This run uses the ASAP7 PDK with modified .lib files. The gates' delay, capacitance and power values were changed, so the results differ from those of the original ASAP7. The other PDK files (.lef, .gds, wire RC) are unchanged.

[config.mk]
export PLATFORM = asap7
export DESIGN_NAME = ddr_cmd_arb
export DESIGN_NICKNAME = d
export VERILOG_FILES = /design/src/rtl/ddr_cmd_arb.sv
export SDC_FILE = /design/constraint.sdc
export NUM_CORES = 1
export LEC_CHECK = 0
export CAP_MARGIN = 15
export CELL_PAD_IN_SITES_DETAIL_PLACEMENT = 0
export CELL_PAD_IN_SITES_GLOBAL_PLACEMENT = 1
export CORE_MARGIN = 1
export CORE_UTILIZATION = 25
export CORNER = WC
export DETAILED_ROUTE_END_ITERATION = 10
export DONT_BUFFER_PORTS = 1
export HOLD_SLACK_MARGIN = 3.0
export PLACE_DENSITY_LB_ADDON = 0.12
export SYNTH_ARGS = -nofsm -noshare
export SYNTH_HDL_FRONTEND = slang
export SYNTH_SLANG_ARGS = --single-unit
export WC_NLDM_LIB_FILES = /design/modified/asap7sc7p5t_AO_RVT_SS_nldm_211120.lib /design/modified/asap7sc7p5t_INVBUF_RVT_SS_nldm_220122.lib /design/modified/asap7sc7p5t_OA_RVT_SS_nldm_211120.lib /design/modified/asap7sc7p5t_SIMPLE_RVT_SS_nldm_211120.lib /design/modified/asap7sc7p5t_SEQ_RVT_SS_nldm_220123.lib
[constraint.sdc]
# times in ps, capacitances in fF
create_clock -name core_clk -period 580 [get_ports core_clk]
set_input_delay 58 -clock core_clk [delete_from_list [all_inputs] [get_ports core_clk]]
set_output_delay 58 -clock core_clk [all_outputs]
set_load 1 [all_outputs]
[src/rtl/ddr_cmd_arb.sv]
// ddr_cmd_arb: owner of the DDR command bus.
//   After reset the init sequencer's command bus is passed straight through.
//   Once init_done is seen, user commands are arbitrated against an internal
//   periodic auto-refresh scheduler. Each refresh is issued as PRECHARGE-ALL,
//   then TRP_CYC NOPs, then AUTO REFRESH, then TRFC_CYC NOPs.
//   All ddr_* outputs are registered: the command chosen in cycle N is driven
//   in cycle N+1.
//
// Ports:
//   core_clk, core_rst_sync        clock, async active-high reset
//   init_done                      init sequencer finished (sampled in INIT_PASS only)
//   init_cs_n..init_we_n, init_ba, init_a   init command bus
//   usr_req, usr_ras_n..usr_we_n, usr_ba, usr_a   user command, held until usr_ack
//   usr_ack                        user command accepted this cycle (combinational)
//   ref_busy                       refresh sequence in progress
//   ref_overflow                   sticky, a refresh demand was lost at saturation
//   ddr_cs_n..ddr_we_n, ddr_ba, ddr_a   registered DDR command outputs
module ddr_cmd_arb #(
  parameter int BA_BITS   = 2,
  parameter int ROW_BITS  = 13,
  parameter int TREFI_CYC = 780,
  parameter int TRP_CYC   = 3,
  parameter int TRFC_CYC  = 10,
  parameter int MAX_PEND  = 8
) (
  input  logic                core_clk,
  input  logic                core_rst_sync,
  input  logic                init_done,
  input  logic                init_cs_n,
  input  logic                init_ras_n,
  input  logic                init_cas_n,
  input  logic                init_we_n,
  input  logic [BA_BITS-1:0]  init_ba,
  input  logic [ROW_BITS-1:0] init_a,
  input  logic                usr_req,
  input  logic                usr_ras_n,
  input  logic                usr_cas_n,
  input  logic                usr_we_n,
  input  logic [BA_BITS-1:0]  usr_ba,
  input  logic [ROW_BITS-1:0] usr_a,
  output logic                usr_ack,
  output logic                ref_busy,
  output logic                ref_overflow,
  output logic                ddr_cs_n,
  output logic                ddr_ras_n,
  output logic                ddr_cas_n,
  output logic                ddr_we_n,
  output logic [BA_BITS-1:0]  ddr_ba,
  output logic [ROW_BITS-1:0] ddr_a
);

  localparam int TW   = (TREFI_CYC > 1) ? $clog2(TREFI_CYC) : 1;
  localparam int PW   = $clog2(MAX_PEND + 1);
  localparam int WMAX = (TRP_CYC > TRFC_CYC) ? TRP_CYC : TRFC_CYC;
  localparam int WW   = (WMAX > 1) ? $clog2(WMAX) : 1;

  typedef enum logic [2:0] {
    INIT_PASS, IDLE, PREA, PREA_WAIT, REF, REF_WAIT
  } state_t;

  typedef struct packed {
    logic                cs_n;
    logic                ras_n;
    logic                cas_n;
    logic                we_n;
    logic [BA_BITS-1:0]  ba;
    logic [ROW_BITS-1:0] a;
  } cmd_t;

  state_t          r_state, w_nxt;
  cmd_t            r_cmd, w_cmd;
  logic [TW-1:0]   r_timer;
  logic [PW-1:0]   r_ref_pend;
  logic [WW-1:0]   r_wait;
  logic            r_ovf;
  logic            w_wrap, w_dec, w_force, w_ack;

  assign w_wrap  = (r_state != INIT_PASS) && (r_timer == TW'(TREFI_CYC - 1));
  assign w_dec   = (r_state == REF);
  assign w_force = (r_ref_pend == PW'(MAX_PEND));

  // Next state and the command to register for the next cycle.
  always_comb begin
    w_nxt = r_state;
    w_ack = 1'b0;
    w_cmd = '{cs_n: 1'b0, ras_n: 1'b1, cas_n: 1'b1, we_n: 1'b1, ba: '0, a: '0};
    case (r_state)
      INIT_PASS: begin
        w_cmd = '{cs_n: init_cs_n, ras_n: init_ras_n, cas_n: init_cas_n,
                  we_n: init_we_n, ba: init_ba, a: init_a};
        if (init_done) w_nxt = IDLE;
      end
      IDLE: begin
        // Refresh wins when forced, or opportunistically when the user is quiet.
        if (w_force || (r_ref_pend != '0 && !usr_req)) begin
          w_nxt = PREA;
        end else if (usr_req) begin
          w_ack = 1'b1;
          w_cmd = '{cs_n: 1'b0, ras_n: usr_ras_n, cas_n: usr_cas_n,
                    we_n: usr_we_n, ba: usr_ba, a: usr_a};
        end
      end
      PREA: begin
        w_cmd.ras_n = 1'b0;
        w_cmd.we_n  = 1'b0;
        w_cmd.a[10] = 1'b1;  // all banks
        w_nxt       = PREA_WAIT;
      end
      PREA_WAIT: if (r_wait == WW'(TRP_CYC - 1)) w_nxt = REF;
      REF: begin
        w_cmd.ras_n = 1'b0;
        w_cmd.cas_n = 1'b0;
        w_nxt       = REF_WAIT;
      end
      REF_WAIT: if (r_wait == WW'(TRFC_CYC - 1)) w_nxt = IDLE;
      default: w_nxt = INIT_PASS;
    endcase
  end

  always_ff @(posedge core_clk or posedge core_rst_sync) begin
    if (core_rst_sync) begin
      r_state <= INIT_PASS;
      r_cmd   <= '{cs_n: 1'b1, ras_n: 1'b1, cas_n: 1'b1, we_n: 1'b1, ba: '0, a: '0};
      r_wait  <= '0;
    end else begin
      r_state <= w_nxt;
      r_cmd   <= w_cmd;
      // NOP spacing counter: runs only while parked in a wait state.
      if ((r_state == PREA_WAIT || r_state == REF_WAIT) && w_nxt == r_state)
        r_wait <= r_wait + WW'(1);
      else
        r_wait <= '0;
    end
  end

  // Refresh demand bookkeeping. A wrap coinciding with REF cancels out.
  always_ff @(posedge core_clk or posedge core_rst_sync) begin
    if (core_rst_sync) begin
      r_timer    <= '0;
      r_ref_pend <= '0;
      r_ovf      <= 1'b0;
    end else begin
      if (r_state == INIT_PASS || w_wrap) r_timer <= '0;
      else                                r_timer <= r_timer + TW'(1);

      if (w_wrap && !w_dec) begin
        if (w_force) r_ovf      <= 1'b1;
        else         r_ref_pend <= r_ref_pend + PW'(1);
      end else if (w_dec && !w_wrap) begin
        r_ref_pend <= r_ref_pend - PW'(1);
      end
    end
  end

  assign usr_ack      = w_ack;
  assign ref_busy     = (r_state == PREA) || (r_state == PREA_WAIT) ||
                        (r_state == REF)  || (r_state == REF_WAIT);
  assign ref_overflow = r_ovf;
  assign ddr_cs_n     = r_cmd.cs_n;
  assign ddr_ras_n    = r_cmd.ras_n;
  assign ddr_cas_n    = r_cmd.cas_n;
  assign ddr_we_n     = r_cmd.we_n;
  assign ddr_ba       = r_cmd.ba;
  assign ddr_a        = r_cmd.a;

endmodule

[asap7_excerpts/config.mk]
# Excerpt of asap7/config.mk
# A value set with ?= is a default, which the design's own settings replace.
export DONT_USE_CELLS          = *x1p*_ASAP7* *xp*_ASAP7*
export DONT_USE_CELLS          += SDF* ICG*
export PLACE_DENSITY ?= 0.60
export MIN_ROUTING_LAYER       ?= M2
export MIN_CLK_ROUTING_LAYER   ?= M4
export MAX_ROUTING_LAYER       ?= M7
[asap7_excerpts/tech.lef]
# Excerpt of asap7/lef/asap7_tech_1x_201209.lef
LAYER M1
  TYPE ROUTING ;
  DIRECTION VERTICAL ;
  PITCH 0.036 ;
  WIDTH 0.018 ;
END M1
LAYER M2
  TYPE ROUTING ;
  DIRECTION HORIZONTAL ;
  WIDTH 0.018 ;
  PITCH 0.045 0.036 ;
END M2
LAYER M3
  TYPE ROUTING ;
  DIRECTION VERTICAL ;
  PITCH 0.036 ;
  WIDTH 0.018 ;
END M3
LAYER M4
  TYPE ROUTING ;
  DIRECTION HORIZONTAL ;
  PITCH 0.048 ;
  WIDTH 0.024 ;
END M4
LAYER M5
  TYPE ROUTING ;
  DIRECTION VERTICAL ;
  PITCH 0.048 ;
  WIDTH 0.024 ;
END M5
LAYER M6
  TYPE ROUTING ;
  DIRECTION HORIZONTAL ;
  PITCH 0.064 ;
  WIDTH 0.032 ;
END M6
LAYER M7
  TYPE ROUTING ;
  DIRECTION VERTICAL ;
  PITCH 0.064 ;
  WIDTH 0.032 ;
  TYPE ROUTING ;
  DIRECTION VERTICAL ;
END M7
# Excerpt of asap7/lef/asap7sc7p5t_28_R_1x_220121a.lef
SITE asap7sc7p5t
  CLASS CORE ;
  SIZE 0.054 BY 0.270 ;
END asap7sc7p5t
[asap7_excerpts/setRC.tcl]
# Excerpt of asap7/setRC.tcl
# kohm/um and fF/um, for estimates until the routed wires are extracted.
set_layer_rc -layer M2 -resistance 4.62311E-02 -capacitance 1.84542E-01
set_layer_rc -layer M3 -resistance 3.63251E-02 -capacitance 1.53955E-01
set_layer_rc -layer M4 -resistance 2.03083E-02 -capacitance 1.89434E-01
set_layer_rc -layer M5 -resistance 1.93005E-02 -capacitance 1.71593E-01
set_layer_rc -layer M6 -resistance 1.18619E-02 -capacitance 1.76146E-01
set_layer_rc -layer M7 -resistance 1.25311E-02 -capacitance 1.47030E-01
set_wire_rc -signal -resistance 3.23151E-02 -capacitance 1.73323E-01
set_wire_rc -clock -resistance 5.13971E-02 -capacitance 1.44549E-01
[asap7_excerpts/modified/cells.lib]
/* modified .lib: these are not the original PDK's values */
/* An excerpt, not the whole library; the values are the modified ones that the flow read. It holds,
   for a selection of cell families, the type with the most instances after synthesis of run 1. Some
   cells of the worst setup path after layout of run 1 are included. Some of that path's arcs have
   their delay table, with only the index points near the path's slews and loads. Further tables are
   examples, with their first few index points only. All files have the units and conditions of the
   first. Everything else is left out. */
/* /design/modified/asap7sc7p5t_AO_RVT_SS_nldm_211120.lib (modified) */
library (asap7sc7p5t_AO_RVT_SS_nldm_211120) {
  delay_model : table_lookup;
  capacitive_load_unit (1,ff);
  leakage_power_unit : "1pW";
  time_unit : "1ps";
  voltage_unit : "1V";
  input_threshold_pct_fall : 50;
  input_threshold_pct_rise : 50;
  nom_voltage : 0.63;
  output_threshold_pct_fall : 50;
  output_threshold_pct_rise : 50;
  slew_lower_threshold_pct_fall : 10;
  slew_lower_threshold_pct_rise : 10;
  slew_upper_threshold_pct_fall : 90;
  slew_upper_threshold_pct_rise : 90;
  lu_table_template (delay_template_7x7_x1) {
    variable_1 : input_net_transition;
    variable_2 : total_output_net_capacitance;
  }
  power_lut_template (power_template_7x7_x1) {
    variable_1 : input_transition_time;
    variable_2 : total_output_net_capacitance;
  }
  cell (AO32x1_ASAP7_75t_R) {
    area : 0.11664;
    leakage_power () {
      value : 2500.15;
    }
    pin (Y) {
      direction : output;
      function : "(A1 * A2 * A3) + (B1 * B2)";
      max_capacitance : 46.08;
      timing () {
        related_pin : "A1";
        timing_sense : positive_unate;
        timing_type : combinational;
        cell_rise (delay_template_7x7_x1) {
          index_1 ("5, 10");
          index_2 ("0.72, 1.44, 2.88");
          values ( \
            "26.9122, 31.8034, 40.3529", \
            "28.0443, 32.9481, 41.4685" \
          );
        }
      }
      internal_power () {
        related_pin : "B2";
        when : "(!A1 * !A2 * !A3 * B1)";
        rise_power (power_template_7x7_x1) {
          index_1 ("5, 10, 20");
          index_2 ("0.72, 1.44");
          values ( \
            "0.117141, 0.120756", \
            "0.115144, 0.118909", \
            "0.11243, 0.11579" \
          );
        }
      }
    }
    pin (A1) {
      direction : input;
      capacitance : 0.583723;
      rise_capacitance : 0.580133;
      fall_capacitance : 0.583723;
    }
    pin (A2) {
      direction : input;
      capacitance : 0.478568;
      rise_capacitance : 0.478568;
      fall_capacitance : 0.475215;
    }
    pin (A3) {
      direction : input;
      capacitance : 0.538942;
      rise_capacitance : 0.538942;
      fall_capacitance : 0.534168;
    }
    pin (B1) {
      direction : input;
      capacitance : 0.51924;
      rise_capacitance : 0.51924;
      fall_capacitance : 0.518946;
    }
    pin (B2) {
      direction : input;
      capacitance : 0.466367;
      rise_capacitance : 0.466367;
      fall_capacitance : 0.46113;
    }
  }
}
/* /design/modified/asap7sc7p5t_INVBUF_RVT_SS_nldm_220122.lib (modified) */
library (asap7sc7p5t_INVBUF_RVT_SS_nldm_211120) {
  lu_table_template (delay_template_7x7_x1) {
    variable_1 : input_net_transition;
    variable_2 : total_output_net_capacitance;
  }
  power_lut_template (power_template_7x7_x1) {
    variable_1 : input_transition_time;
    variable_2 : total_output_net_capacitance;
  }
  cell (BUFx2_ASAP7_75t_R) {
    area : 0.0729;
    leakage_power () {
      value : 3903.81;
    }
    pin (Y) {
      direction : output;
      function : "A";
      max_capacitance : 92.16;
      timing () {
        related_pin : "A";
        timing_sense : positive_unate;
        timing_type : combinational;
        cell_rise (delay_template_7x7_x1) {
          index_1 ("5, 10, 20");
          index_2 ("1.44, 2.88, 5.76");
          values ( \
            "26.3597, 32.0812, 42.5146", \
            "28.4085, 34.1556, 44.4817", \
            "32.2888, 37.984, 48.4271" \
          );
        }
      }
    }
    pin (A) {
      direction : input;
      capacitance : 0.56728;
      rise_capacitance : 0.56728;
      fall_capacitance : 0.56714;
    }
  }
  cell (INVx1_ASAP7_75t_R) {
    area : 0.04374;
    leakage_power () {
      value : 1287.03;
    }
    pin (Y) {
      direction : output;
      function : "!A";
      max_capacitance : 46.08;
      timing () {
        related_pin : "A";
        timing_sense : negative_unate;
        timing_type : combinational;
        cell_rise (delay_template_7x7_x1) {
          index_1 ("80, 160");
          index_2 ("2.88, 5.76, 11.52");
          values ( \
            "41.4369, 58.547, 89.0781", \
            "55.8711, 79.8633, 114.411" \
          );
        }
      }
      internal_power () {
        related_pin : "A";
        rise_power (power_template_7x7_x1) {
          index_1 ("5, 10");
          index_2 ("0.72, 1.44, 2.88");
          values ( \
            "0.122724, 0.124619, 0.125966", \
            "0.119216, 0.121917, 0.123504" \
          );
        }
      }
    }
    pin (A) {
      direction : input;
      capacitance : 0.688732;
      rise_capacitance : 0.688732;
      fall_capacitance : 0.687953;
    }
  }
}
/* /design/modified/asap7sc7p5t_OA_RVT_SS_nldm_211120.lib (modified) */
library (asap7sc7p5t_OA_RVT_SS_nldm_211120) {
  lu_table_template (delay_template_7x7_x1) {
    variable_1 : input_net_transition;
    variable_2 : total_output_net_capacitance;
  }
  cell (OAI21x1_ASAP7_75t_R) {
    area : 0.11664;
    leakage_power () {
      value : 2367.42;
    }
    pin (Y) {
      direction : output;
      function : "(!A1 * !A2) + (!B)";
      max_capacitance : 46.08;
      timing () {
        related_pin : "A1";
        timing_sense : negative_unate;
        timing_type : combinational;
        cell_rise (delay_template_7x7_x1) {
          index_1 ("5, 10");
          index_2 ("0.72, 1.44");
          values ( \
            "16.1699, 21.1735", \
            "17.6795, 22.6593" \
          );
        }
      }
    }
    pin (A1) {
      direction : input;
      capacitance : 0.935698;
      rise_capacitance : 0.935698;
      fall_capacitance : 0.926817;
    }
    pin (A2) {
      direction : input;
      capacitance : 0.795674;
      rise_capacitance : 0.795674;
      fall_capacitance : 0.793974;
    }
    pin (B) {
      direction : input;
      capacitance : 1.06248;
      rise_capacitance : 1.06164;
      fall_capacitance : 1.06248;
    }
  }
}
/* /design/modified/asap7sc7p5t_SIMPLE_RVT_SS_nldm_211120.lib (modified) */
library (asap7sc7p5t_SIMPLE_RVT_SS_nldm_211120) {
  lu_table_template (delay_template_7x7_x1) {
    variable_1 : input_net_transition;
    variable_2 : total_output_net_capacitance;
  }
  cell (AND3x1_ASAP7_75t_R) {
    area : 0.08748;
    leakage_power () {
      value : 3106.07;
    }
    pin (Y) {
      direction : output;
      function : "(A * B * C)";
      max_capacitance : 46.08;
      timing () {
        related_pin : "A";
        timing_sense : positive_unate;
        timing_type : combinational;
        cell_rise (delay_template_7x7_x1) {
          index_1 ("40, 80");
          index_2 ("0.72, 1.44");
          values ( \
            "38.443, 43.7677", \
            "46.6412, 52.1116" \
          );
        }
      }
      timing () {
        related_pin : "C";
        timing_sense : positive_unate;
        timing_type : combinational;
        cell_rise (delay_template_7x7_x1) {
          index_1 ("10, 20, 40");
          index_2 ("11.52, 23.04, 46.08");
          values ( \
            "97.8205, 164.84, 298.695", \
            "99.7041, 166.728, 300.587", \
            "103.15, 170.178, 304.056" \
          );
        }
      }
    }
    pin (A) {
      direction : input;
      capacitance : 0.548668;
      rise_capacitance : 0.547046;
      fall_capacitance : 0.548668;
    }
    pin (B) {
      direction : input;
      capacitance : 0.511133;
      rise_capacitance : 0.511133;
      fall_capacitance : 0.501984;
    }
    pin (C) {
      direction : input;
      capacitance : 0.510343;
      rise_capacitance : 0.510343;
      fall_capacitance : 0.499426;
    }
  }
  cell (FAx1_ASAP7_75t_R) {
    area : 0.20412;
    leakage_power () {
      value : 6179.25;
    }
    pin (CON) {
      direction : output;
      function : "(!A * !B) + (!A * !CI) + (!B * !CI)";
      max_capacitance : 46.08;
      timing () {
        related_pin : "A";
        timing_sense : negative_unate;
        timing_type : combinational;
        cell_rise (delay_template_7x7_x1) {
          index_1 ("5, 10, 20");
          index_2 ("0.72, 1.44");
          values ( \
            "23.2193, 30.6474", \
            "24.5756, 32.0264", \
            "26.9714, 34.4486" \
          );
        }
      }
    }
    pin (SN) {
      direction : output;
      function : "(A * B * !CI) + (A * !B * CI) + (!A * B * CI) + (!A * !B * !CI)";
      max_capacitance : 46.08;
    }
    pin (A) {
      direction : input;
      capacitance : 1.93363;
      rise_capacitance : 1.93363;
      fall_capacitance : 1.92984;
    }
    pin (B) {
      direction : input;
      capacitance : 2.11574;
      rise_capacitance : 2.11456;
      fall_capacitance : 2.11574;
    }
    pin (CI) {
      direction : input;
      capacitance : 1.60551;
      rise_capacitance : 1.60022;
      fall_capacitance : 1.60551;
    }
  }
  cell (NAND2x1_ASAP7_75t_R) {
    area : 0.08748;
    leakage_power () {
      value : 1917.41;
    }
    pin (Y) {
      direction : output;
      function : "(!A) + (!B)";
      max_capacitance : 46.08;
      timing () {
        related_pin : "A";
        timing_sense : negative_unate;
        timing_type : combinational;
        cell_rise (delay_template_7x7_x1) {
          index_1 ("5, 10");
          index_2 ("0.72, 1.44");
          values ( \
            "10.8693, 14.3158", \
            "12.0632, 15.5393" \
          );
        }
      }
    }
    pin (A) {
      direction : input;
      capacitance : 1.11913;
      rise_capacitance : 1.11913;
      fall_capacitance : 1.07983;
    }
    pin (B) {
      direction : input;
      capacitance : 1.11858;
      rise_capacitance : 1.11847;
      fall_capacitance : 1.11858;
    }
  }
  cell (NOR2x1_ASAP7_75t_R) {
    area : 0.08748;
    leakage_power () {
      value : 1974.69;
    }
    pin (Y) {
      direction : output;
      function : "(!A * !B)";
      max_capacitance : 46.08;
      timing () {
        related_pin : "A";
        timing_sense : negative_unate;
        timing_type : combinational;
        cell_rise (delay_template_7x7_x1) {
          index_1 ("5, 10, 20");
          index_2 ("0.72, 1.44, 2.88");
          values ( \
            "16.3153, 21.7559, 32.5184", \
            "18.2249, 23.7058, 34.5125", \
            "21.5306, 27.0525, 37.925" \
          );
        }
      }
    }
    pin (A) {
      direction : input;
      capacitance : 0.930803;
      rise_capacitance : 0.903961;
      fall_capacitance : 0.930803;
    }
    pin (B) {
      direction : input;
      capacitance : 0.946097;
      rise_capacitance : 0.946097;
      fall_capacitance : 0.944392;
    }
  }
  cell (OR3x1_ASAP7_75t_R) {
    area : 0.08748;
    leakage_power () {
      value : 1466.12;
    }
    pin (Y) {
      direction : output;
      function : "(A) + (B) + (C)";
      max_capacitance : 46.08;
      timing () {
        related_pin : "A";
        timing_sense : positive_unate;
        timing_type : combinational;
        cell_rise (delay_template_7x7_x1) {
          index_1 ("5, 10, 20");
          index_2 ("0.72, 1.44, 2.88");
          values ( \
            "18.8658, 23.6451, 32.8034", \
            "20.5761, 25.379, 34.5804", \
            "23.9869, 28.7643, 37.8611" \
          );
        }
      }
    }
    pin (A) {
      direction : input;
      capacitance : 0.532704;
      rise_capacitance : 0.532704;
      fall_capacitance : 0.531986;
    }
    pin (B) {
      direction : input;
      capacitance : 0.495576;
      rise_capacitance : 0.48918;
      fall_capacitance : 0.495576;
    }
    pin (C) {
      direction : input;
      capacitance : 0.496081;
      rise_capacitance : 0.487415;
      fall_capacitance : 0.496081;
    }
  }
  cell (TIEHIx1_ASAP7_75t_R) {
    area : 0.04374;
    leakage_power () {
      value : 2.30218;
    }
    pin (H) {
      direction : output;
      function : "1";
    }
  }
  cell (XNOR2x2_ASAP7_75t_R) {
    area : 0.16038;
    leakage_power () {
      value : 4198.35;
    }
    pin (Y) {
      direction : output;
      function : "(A * B) + (!A * !B)";
      max_capacitance : 92.16;
      timing () {
        related_pin : "A";
        timing_sense : positive_unate;
        timing_type : combinational;
        when : "B";
        cell_rise (delay_template_7x7_x1) {
          index_1 ("5, 10, 20");
          index_2 ("1.44, 2.88, 5.76");
          values ( \
            "30.2923, 35.8828, 45.5422", \
            "31.5495, 37.1419, 46.8022", \
            "34.0272, 39.6094, 49.2727" \
          );
        }
      }
    }
    pin (A) {
      direction : input;
      capacitance : 1.13676;
      rise_capacitance : 1.13574;
      fall_capacitance : 1.13676;
    }
    pin (B) {
      direction : input;
      capacitance : 1.08208;
      rise_capacitance : 1.08208;
      fall_capacitance : 0.974796;
    }
  }
}
/* /design/modified/asap7sc7p5t_SEQ_RVT_SS_nldm_220123.lib (modified) */
library (asap7sc7p5t_SEQ_RVT_SS_nldm_220123) {
  lu_table_template (delay_template_7x7) {
    variable_1 : input_net_transition;
    variable_2 : total_output_net_capacitance;
  }
  power_lut_template (passive_power_template_7x1) {
    variable_1 : input_transition_time;
  }
  cell (DFFASRHQNx1_ASAP7_75t_R) {
    area : 0.37908;
    leakage_power () {
      value : 7768.52;
    }
    pin (QN) {
      direction : output;
      function : "IQN";
      max_capacitance : 46.08;
      timing () {
        related_pin : "CLK";
        timing_sense : non_unate;
        timing_type : rising_edge;
        cell_fall (delay_template_7x7) {
          index_1 ("20, 40");
          index_2 ("5.76, 11.52, 23.04");
          values ( \
            "145.575, 182.179, 247.315", \
            "153.303, 189.946, 255.061" \
          );
        }
      }
    }
    pin (CLK) {
      direction : input;
      capacitance : 0.394924;
      rise_capacitance : 0.394924;
      fall_capacitance : 0.39439;
      internal_power () {
        when : "(!D * !RESETN * !SETN * !QN)";
        rise_power (passive_power_template_7x1) {
          index_1 ("5, 10");
          values ( \
            "0.225004, 0.223338" \
          );
        }
      }
    }
    pin (D) {
      direction : input;
      capacitance : 0.480308;
      rise_capacitance : 0.480308;
      fall_capacitance : 0.474741;
    }
    pin (RESETN) {
      direction : input;
      capacitance : 0.640663;
      rise_capacitance : 0.640663;
      fall_capacitance : 0.63797;
    }
    pin (SETN) {
      direction : input;
      capacitance : 0.934033;
      rise_capacitance : 0.934033;
      fall_capacitance : 0.933569;
    }
    ff (IQN,IQNN) {
      clear : "!SETN";
      clocked_on : "CLK";
      next_state : "!D";
      preset : "!RESETN";
    }
  }
}
Results with the modified .lib:
# The excerpt's cells in the synthesized netlist of run 1

Cells by type:

| cell             | count | area of all instances (um^2) |
|---|---|---|
| DFFASRHQNx1      | 41    | 15.542 |
| INVx1            | 34    | 1.487 |
| AO32x1           | 14    | 1.633 |
| AND3x1           | 12    | 1.050 |
| OR3x1            | 9     | 0.787 |
| XNOR2x2          | 6     | 0.962 |
| OAI21x1          | 6     | 0.700 |
| BUFx2            | 5     | 0.364 |
| NAND2x1          | 3     | 0.262 |
| NOR2x1           | 3     | 0.262 |
| FAx1             | 1     | 0.204 |
| TIEHIx1          | 1     | 0.044 |
| other types (19) | 50    | 5.803 |
| all cells        | 185   | 29.102 |

# Worst setup path after layout of run 1, arc by arc

With extracted wires. A load is pins plus wire; the timer also models wire resistance, so a delay can differ from the table's value at that load.

Kind: register to output
Launch clock arrival: 87.2 ps

Arcs:

| cell        | timing arc | edges      | wire delay to the input (ps) | input slew (ps) | load (fF) | cell delay (ps) | arrival at the output (ps) |
|---|---|---|---|---|---|---|---|
| DFFASRHQNx1 | CLK->QN    | rise->fall | 0.0                          | 37.5            | 6.96      | 159.5           | 246.7 |
| INVx1       | A->Y       | fall->rise | 1.1                          | 113.6           | 4.36      | 57.7            | 305.4 |
| AND3x1      | A->Y       | rise->rise | 0.3                          | 75.5            | 1.40      | 50.9            | 356.5 |
| AND3x1      | C->Y       | rise->rise | 0.1                          | 28.4            | 12.97     | 108.2           | 464.7 |

Data arrival time: 467.3 ps
Data required time: 522.0 ps
Path slack: 54.7 ps

Results with the modified .lib:
==> results of run 1 <==
==> report_power, final <==
part	internal (mW)	total (mW)	switching (mW)	leakage [nW]
combinational	0.0176	0.0285	0.0105	455
clock	0.0168	0.0363	0.0195	19.7
sequential	0.0605	0.0704	0.00976	172
==> cells by family after synthesis <==
kind of cell | share of synthesized area [%]
and+or+nand+nor | 18.19
buffers and inverters | 7.265
DFF | 53.41
AOI/OAI and AO/OA | 15.28
xor gates and xnor gates | 5.010
adders and majority gates | 0.7014
other | 0.1503
==> cell type report <==
class	count	share of cell area, %
clock buffers	5	1.363
tie cells	41	4.790
clock inverters	2	0.3115
well taps	78	6.075
repair buffers	59	11.49
inverters	34	4.011
multi-input cells	101	30.45
flip-flops and latches	41	41.51
==> worst max-delay path: cells and delay by family (launching register included) <==
kind / cells / cell delay (ps)
flops: 1 / 159
simple gates: 2 / 159
buf+inv: 1 / 58
==> through the flow <==
| stage | total power [mW] | utilization [%] | hold WS (ps) | instances | area [um2] |
|---|---|---|---|---|---|
| 2_1_floorplan | 0.09168 | - | 59.96 | 225 | 30.85 |
| 3_3_place_gp | 0.09458 | 28.99 | 60.31 | 299 | 32.81 |
| 3_5_place_dp | 0.09468 | 28.99 | 60.48 | 299 | 32.81 |
| 4_1_cts | 0.1373 | 33.09 | 4.931 | 361 | 37.44 |
| 5_1_grt | 0.1409 | 33.09 | 4.629 | 361 | 37.44 |
| 6_report | 0.1352 | 33.09 | 9.422 | 361 | 37.44 |
==> placed cells by master, fill, tap and decap left out, drive strengths merged <==
master	instances
AND2	9
AND3	12
AND4	1
AND5	5
AO21	8
AO22	1
AO221	1
AO32	14
AOI21	4
AOI211	2
BUF	64
DFFASRHQN	41
FA	1
INV	36
NAND2	3
NAND3	2
NOR2	3
NOR3	2
OA21	2
OA211	1
OAI21	6
OR2	4
OR3	9
OR4	2
TIEHI	41
XNOR2	7
XOR2	2
==> timing repair <==
action,in CTS,in global routing
hold endpoints to repair,46,0
endpoints found under the setup margin,0,0
hold buffers,55,0
==> sequential cells by signal, indices dropped and copies added, names as in the netlist <==
signal,flops
ddr_a,13
r_timer,10
r_ref_pend,4
r_wait,4
r_state,3
ddr_ba,2
ddr_cas_n,1
ddr_cs_n,1
ddr_ras_n,1
ddr_we_n,1
ref_overflow,1
==> how the worst max path moves through the flow <==
| stage | start | to | slack, ps | cells after the start |
|---|---|---|---|---|
| 2_1_floorplan | r_timer[0] | r_ref_pend[2] | 100 | 7 |
| 3_3_place_gp | r_timer[0] | r_ref_pend[2] | 88 | 7 |
| 3_5_place_dp | r_timer[0] | r_ref_pend[2] | 84 | 7 |
| 4_1_cts | r_state[0] | usr_ack | 45 | 3 |
| 5_1_grt | r_state[0] | usr_ack | 24 | 3 |
| 6_report | r_state[0] | usr_ack | 55 | 3 |
==> layer usage <==
layer | vias to the layer above | share of wire (%) | GRT usage [%] | routed length [um]
M2 | 1109 | 40 | 10.45 | 244
M6 | 0 | 0 | 0 | 0
M5 | 0 | 3.7 | 1.580 | 23
M4 | 23 | 10 | 2.186 | 62
M7 | - | 0 | 0 | 0
M1 | 781 | - | - | -
M3 | 90 | 47 | 8.692 | 287
==> results.cfg, run 1 <==
[logic_synthesis]
synth_common_cells = DFFASRHQNx1, INVx1, AO32x1
synth_area_leaders = DFFASRHQNx1, AO32x1, INVx1
netlist_area_um2 = 29.10
yosysMostFrequentCell = DFFASRHQNx1
ys_seq_area_share_pct = 53.41
synth_top_area_share_pct = 53.41
async_reset_ff_share_pct = 100.0
yosysUniqueCellTypes = 31
yosys_most_used_dff = DFFASRHQNx1
yosys.area.top_type = DFFASRHQNx1
synth-seq-cells = 41
ys_warn_count = 1
syn-instance-count = 185
avgSynthCellArea_um2 = 0.1573

[floorplan]
start_util_pct = 25.72
chipHeight_um = 12.79
chipWidth_um = 12.79
rows = 39
dieArea_um2 = 163.6
core_area_um2 = 113.2
ios = 63

[timing]
tightest_slew_ps = 182.5
setup_viol = 0
skew_ps = 5.431
finalCritPeriodShare_pct = 90.58
final_hold_viol_count = 0
relSlewSlack_pct = 42.96
setup_ws_ps = 54.65
rsz0062_at_grt = false
tns_ps = 0
timing.fmax_ghz = 1.904
report.final.slew_viol_count = 0
min_period_ps = 525.3

[detailed_routing]
drc = 0
wl_per_cell_um = 1.709
ant_nets = 0
routed_wl_um = 617
vias_per_cell = 5.548
vias = 2003
initialDrtViolationCount = 43
dr.pass1.iters = 3

[worst_setup_path]
cpMostUsedCell = AND3x1
cp-start-kind = register
critPathMaxStageDelay_ps = 159
cpMaxStageDelayCell = DFFASRHQNx1
cp_cell_sequence = INVx1 -> AND3x1 -> AND3x1
r2r_cells = 5
regToRegEndpoint = ddr_a[2]
crit_arrival_ps = 467
cp_max_fo = 17
rrSetupSlack_ps = 78
worstReg2RegStart = r_state[0]
worstSetupEndpointType = output port
critPathRequiredTime_ps = 522
worstSetupPathType = register to output port

[clock_tree]
root_buffer = BUFx4
numCtsBuffers = 5
path_clk_slew_ps = 38
cts_tree = done
clock_latency_ps = 87
cts_buffer_depth = 2
h-tree-depth = 2
postCtsResizedCells = 0
clock_sinks = 41
cts_setup_buffers = 0

[outcome]
status = finished, final reports clean

[run]
max-cap-violations = 0

[global_route]
grt_max_degree = 24
grt.overflow.total = 0
grt_pass1_wl_um = 972
grt_pass1_vias = 1953
track_usage_pct = 4.638

[pwr]
ir_drop_uv = 1143
power-per-cell-area_nw_per_um2 = 3611
leakage_nw = 646.3

[worst_hold_path]
min_path_type = primary input to register
min_to = r_state[1]
hold_depth = 3
hp-start = usr_req

[cells_and_area]
drive_above_1_share_pct = 32.86
area_growth_pct = 28.66
ff_latch_area_um2 = 15.54
n_antenna_cell = 0
nets = 325
fill_cells = 604
multi_input_area_um2 = 11.40

[placement]
post-place-ws_ps = 84.35
io_buffer_count = 0
place_hpwl_um = 442
gp_congestion = 0.5223
No activity file was read; power rests on OpenSTA's default activity.
==> inputs of run 2 (changes only) <==
--- a/config.mk
+++ b/config.mk
@@ -5,6 +5,7 @@
 export SDC_FILE = /design/constraint.sdc
 export NUM_CORES = 1
 export LEC_CHECK = 0
+export ABC_AREA = 1
 export CAP_MARGIN = 15
 export CELL_PAD_IN_SITES_DETAIL_PLACEMENT = 0
 export CELL_PAD_IN_SITES_GLOBAL_PLACEMENT = 1
Results with the modified .lib:
==> run 2 against run 1 <==
Compared with the run above: cell area rose by 14%; non-clock buffer count grew 5; combinational power grew to 4.7 times the previous value; highest routed layer unchanged; clock-buffer cell count unchanged; register-to-register slack better by 27 ps; via count grew 18%; fmax increased by 10%; critical path type is now register to register; flip-flop and latch count unchanged; synthesized cell count up 37%; area after synthesis increased by 16%; setup slack better by 50 ps.
==> results.cfg, run 2 <==
[outcome]
status = finished, final reports clean

[logic_synthesis]
synth_area_leaders = DFFASRHQNx1, INVx1, NAND2x1
yosysMostFrequentCell = INVx1
netlist_area_um2 = 33.81
synth-seq-cells = 41
ys_seq_area_share_pct = 45.97
async_reset_ff_share_pct = 100.0
yosys_most_used_dff = DFFASRHQNx1
synth_top_area_share_pct = 45.97
avgSynthCellArea_um2 = 0.1336
ys_warn_count = 1
yosysUniqueCellTypes = 31
syn-instance-count = 253
synth_common_cells = INVx1, DFFASRHQNx1, NAND2x1
yosys.area.top_type = DFFASRHQNx1

[floorplan]
rows = 42
start_util_pct = 25.80
dieArea_um2 = 185.8
ios = 63
chipWidth_um = 13.63
core_area_um2 = 131.0
chipHeight_um = 13.63

[global_route]
track_usage_pct = 4.630
grt_max_degree = 42
grt.overflow.total = 0
grt_pass1_vias = 2307
grt_pass1_wl_um = 1075

[pwr]
p_comb_share_pct = 47.5
p_clk_share_pct = 14.3
power-per-cell-area_nw_per_um2 = 6554
power_switching_mw = 0.1080
ir_drop_uv = 1533
leakage_nw = 703.2
pwr-share-seq_pct = 38.2
swShare_pct = 38.71
power.internal_mw = 0.1704

[worst_setup_path]
cp-start-kind = register
cpMaxStageDelayCell = DFFASRHQNx1
cp_num_buf_inv = 4
rrSetupSlack_ps = 104
worstSetupEndpointType = register
crit_arrival_ps = 542
crit_family = flip-flops
cp_cell_sequence = NAND2x1 -> INVx1 -> NAND2x2 -> NAND3x1 -> INVx1 -> FAx1 -> INVx1 -> NAND2x1 -> NAND2x1 -> OAI21x1 -> NAND2x1 -> INVx2
critPathRequiredTime_ps = 646
worstSetupPathType = register to register
cp_max_fo = 6
critPathMaxStageDelay_ps = 163
cpMostUsedCell = NAND2x1

[placement]
gp_congestion = 0.5421
place_hpwl_um = 508.9
post-place-ws_ps = 103.9
io_buffer_count = 0

[clock_tree]
cts_setup_buffers = 0
clock_latency_ps = 90
cts_tree = done
path_clk_slew_ps = 40
numCtsBuffers = 5
cts_buffer_depth = 2
clock_sinks = 41
h-tree-depth = 2
root_buffer = BUFx4
postCtsResizedCells = 0

[cells_and_area]
layout_commonest_cell = INVx1
drive_above_1_share_pct = 26.89
layout_common_cells = INVx1, BUFx2, DFFASRHQNx1, TIEHIx1, NAND2x1
largest_reg_flops = 13
ff_latch_area_um2 = 15.54
n_antenna_cell = 0
final_util_pct = 32.50
fill_cells = 659
area_growth_pct = 25.96
nets = 398
multi_input_area_um2 = 14.00

[timing]
report.final.slew_viol_count = 0
tightest_slew_ps = 228.4
final_hold_viol_count = 0
tns_ps = 0
timing.fmax_ghz = 2.102
rsz0062_at_grt = false
finalCritPeriodShare_pct = 82.04
setup_ws_ps = 104.2
min_period_ps = 475.8
skew_ps = 5.557
setup_viol = 0
relSlewSlack_pct = 28.62

[detailed_routing]
vias_per_cell = 5.358
drc = 0
dr.pass1.iters = 2
vias = 2363
ant_nets = 0
wl_per_cell_um = 1.569
initialDrtViolationCount = 61
routed_wl_um = 692

[run]
max-cap-violations = 0

[worst_hold_path]
min_path_type = primary input to async pin
-- run 2: cell types whose count changed after synthesis, moves of 3 or more --
cell,previous run,this run
NAND2x1,3,33
INVx2,0,5
OR2x2,4,1
AO21x1,8,14
INVx1,34,69
AND5x1,4,0
XNOR2x2,6,0
AND3x1,12,2
NAND3x1,2,14
NOR2x1,3,11
AND2x2,8,2
BUFx2,5,2
-- run 2: timing repair --
item                       4_1_cts  5_1_grt
hold endpoints to repair        57        4
setup endpoints to repair        0        0
hold buffers                    59        4
-- run 2: final cells by class --
type	count	area share, %
sequential	41	36.49
multi-input combinational	128	32.87
timing repair buffer	64	10.96
inverter	75	8.045
tap	84	5.751
tie	41	4.211
clock buffer	5	1.198
clock inverter	3	0.4793
-- run 2: routing by layer --
layer	routed length, um	global-route usage, %	vias up
M1	-	-	940
M2	280	9.765	1273
M3	321	9.298	107
M4	54	1.924	43
M5	35	1.645	0
M6	0	0	0
M7	0	0	-
-- run 2: worst paths after layout --
check                         startpoint             to  depth (start not counted)
min in group core_clk          init_a[2]       ddr_a[2]                          3
hold / removal             core_rst_sync      ddr_a[12]                          2
setup / recovery              r_state[1]  r_ref_pend[2]                         12
max in group asynchronous  core_rst_sync      ddr_cas_n                          2
hold reg to reg             ref_overflow   ref_overflow                          2
setup reg to reg              r_state[1]  r_ref_pend[2]                         12
-- run 2: logic make-up after synthesis --
group	synth area share, %
adders and majority gates	0.6037
xor gates and xnor gates	1.466
other	0.1294
DFF	45.97
buffers and inverters	12.51
and+or+nand+nor	24.41
AOI/OAI and AO/OA	14.92
-- run 2: stage by stage --
stage | instances | area, um2 | hold slack [ps] | power [mW]
after floorplan | 293 | 35.56 | 59.75 | 0.2179
final | 441 | 42.59 | 8.810 | 0.2791
after CTS | 437 | 42.30 | 6.564 | 0.2830
after global routing | 441 | 42.59 | 3.498 | 0.2934
after global placement | 370 | 37.28 | 60.38 | 0.2224
after detailed placement | 370 | 37.28 | 60.11 | 0.2217
-- run 2: worst register-to-register path, stage delays in order (launching register included) --
cell and delay, ps:
DFFASRHQNx1 163, NAND2x1 29, INVx1 34, NAND2x2 25
NAND3x1 30, INVx1 20, FAx1 51, INVx1 26
NAND2x1 19, NAND2x1 11, OAI21x1 21, NAND2x1 15
INVx2 9
-- run 2: power groups by stage --
stage	clock (mW)	sequential (mW)	combinational, mW
floorplan	0	0.103	0.115
global placement	0	0.109	0.114
detailed placement	0	0.109	0.113
CTS	0.0422	0.107	0.134
global route	0.0444	0.108	0.141
finish	0.0399	0.107	0.133
==> inputs of run 3 (changes only) <==
--- a/config.mk
+++ b/config.mk
@@ -5,7 +5,7 @@
 export SDC_FILE = /design/constraint.sdc
 export NUM_CORES = 1
 export LEC_CHECK = 0
-export ABC_AREA = 1
+export ABC_AREA = 0
 export CAP_MARGIN = 15
 export CELL_PAD_IN_SITES_DETAIL_PLACEMENT = 0
 export CELL_PAD_IN_SITES_GLOBAL_PLACEMENT = 1
==> constraint.sdc (replaced) <==
# times in ps, capacitances in fF
create_clock -name core_clk -period 420 [get_ports core_clk]
set_input_delay 42 -clock core_clk [delete_from_list [all_inputs] [get_ports core_clk]]
set_output_delay 42 -clock core_clk [all_outputs]
set_load 1 [all_outputs]
Results with the modified .lib:
==> run 3 against run 2 <==
Compared with the run above: the flow now finishes with violations (negative setup slack); largest cell class unchanged; flip-flop and latch count stayed put; sequential power decreased by 13%; global-route usage is 0.70 points higher; die area shrank 12%; clock skew increased by 0.45 ps; wire length rose by 3.2%; combinational power is 52% lower; largest power group is now registers; clock-buffer cell count is 1 higher; critical endpoint unchanged.
==> results.cfg, run 3 (synthesis gave the netlist of run 1 again) <==
[outcome]
status = finished, violations left
violations = negative setup slack

[timing]
setup_viol = 1
relSlewSlack_pct = 40.55
finalCritPeriodShare_pct = 100.7
setup_ws_ps = -2.872
min_period_ps = 422.9
tightest_slew_ps = 190.2
timing.fmax_ghz = 2.365
skew_ps = 6.009
final_hold_viol_count = 0
rsz0062_at_grt = true
report.final.slew_viol_count = 0

[run]
max-cap-violations = 0

[clock_tree]
numCtsBuffers = 5
clock_latency_ps = 89
cts_buffer_depth = 2
path_clk_slew_ps = 39
h-tree-depth = 2
clock_sinks = 41
root_buffer = BUFx4
cts_tree = done

[pwr]
ir_drop_uv = 1706
leakage_nw = 842.2
power-per-cell-area_nw_per_um2 = 4919

[cells_and_area]
n_antenna_cell = 0
stdcell_count = 443
drive_above_1_share_pct = 48.49
layout_common_cells = BUFx2, DFFASRHQNx1, TIEHIx1
nets = 406
area_growth_pct = 50.65
layout_commonest_cell = BUFx2
largest_reg_flops = 13

[detailed_routing]
dr_wl_m4_um = 65
dr.pass1.iters = 2
routed_wl_um = 714
dr_wl_m3_um = 334
wl_per_cell_um = 1.612
initialDrtViolationCount = 37
vias_per_cell = 5.404
m2_length_um = 293
drc = 0
top_layer_used = M5
vias = 2394
ant_nets = 0

[floorplan]
dieArea_um2 = 163.6
start_util_pct = 25.72
chipWidth_um = 12.79
core_area_um2 = 113.2
chipHeight_um = 12.79
rows = 39
ios = 63

[global_route]
grt_max_degree = 28
grt_pass1_wl_um = 1124
grt.overflow.total = 0
track_usage_pct = 5.331
grt_pass1_vias = 2317

[placement]
io_buffer_count = 0
gp_congestion = 0.5283
post-place-ws_ps = -6.363
dp.cells = 319
place_hpwl_um = 450.4

[worst_setup_path]
cpMaxStageDelayCell = DFFASRHQNx1
cp_cell_sequence = NOR3x1 -> AND5x2 -> AND5x2 -> FAx1 -> AND5x1 -> AO21x1 -> XNOR2x2
crit_arrival_ps = 486
r2r_cells = 7
cp_max_fo = 3
cp-start-kind = register
critPathMaxStageDelay_ps = 127
critPathRequiredTime_ps = 483
worstSetupEndpointType = register
cpMostUsedCell = AND5x2
worstSetupPathType = register to register

[worst_hold_path]
hold_depth = 3
min_path_type = primary input to register
==> run 3: stage by stage <==
stage          utilization (%)  area [um2]  hold WS [ps]  power (mW)  setup TNS (ps)
5_1_grt                  38.75       43.84         4.031      0.2247          -11.54
6_report                 38.75       43.84         10.12      0.2157          -2.872
4_1_cts                  38.42       43.48         3.008      0.2171          -3.114
3_3_place_gp             30.51       34.53         44.44      0.1420          -1.172
2_1_floorplan                -       31.16         43.96      0.1273          -64.27
3_5_place_dp             30.51       34.53         44.47      0.1419          -6.363
==> run 3: power breakdown <==
group          switching (mW)  total, mW  internal [mW]
registers             0.00981     0.0934         0.0834
clock network          0.0288     0.0580         0.0292
logic                  0.0237     0.0643         0.0399
==> run 3: routing by layer <==
metal / track usage (%) / vias up
M7: 0 / -
M2: 12.27 / 1329
M6: 0 / 0
M3: 10.39 / 98
M1: - / 944
M5: 1.505 / 0
M4: 2.016 / 23
==> run 3: final cells by class <==
class / instances / area, um2
tap: 78 / 2.274
clock inverter: 2 / 0.1166
tie: 41 / 1.793
multi-input combinational: 101 / 11.66
timing repair buffer: 140 / 10.29
fill: 543 / 69.31
clock buffer: 6 / 0.6561
sequential: 41 / 15.54
inverter: 34 / 1.502
==> run 3: what timing repair did <==
| action | 4_1_cts | 5_1_grt |
|---|---|---|
| pin swaps | 3 | 1 |
| hold buffers | 101 | 6 |
| setup buffers | 9 | 1 |
| gates resized for setup | 3 | 0 |
| endpoints found under the setup margin | 2 | 5 |
| endpoints found under the hold margin | 52 | 6 |
==> run 3: worst max-delay path: cells and delay by family, from the launching register on <==
| family | cells | cell delay, ps |
|---|---|---|
| xor gates and xnor gates | 1 | 40 |
| adders and majority gates | 1 | 26 |
| AOI/OAI and AO/OA | 1 | 29 |
| and+or+nand+nor | 4 | 173 |
| DFF | 1 | 127 |
==> run 3: worst paths after layout <==
path | from | endpoint | slack (ps)
max | r_timer[3] | r_ref_pend[2] | -3
min | usr_we_n | ddr_we_n | 10
max reg2reg | r_timer[3] | r_ref_pend[2] | -3
min reg2reg | ref_overflow | ref_overflow | 92
max in group asynchronous | core_rst_sync | r_state[0] | 264
min in group asynchronous | core_rst_sync | ddr_cas_n | 11
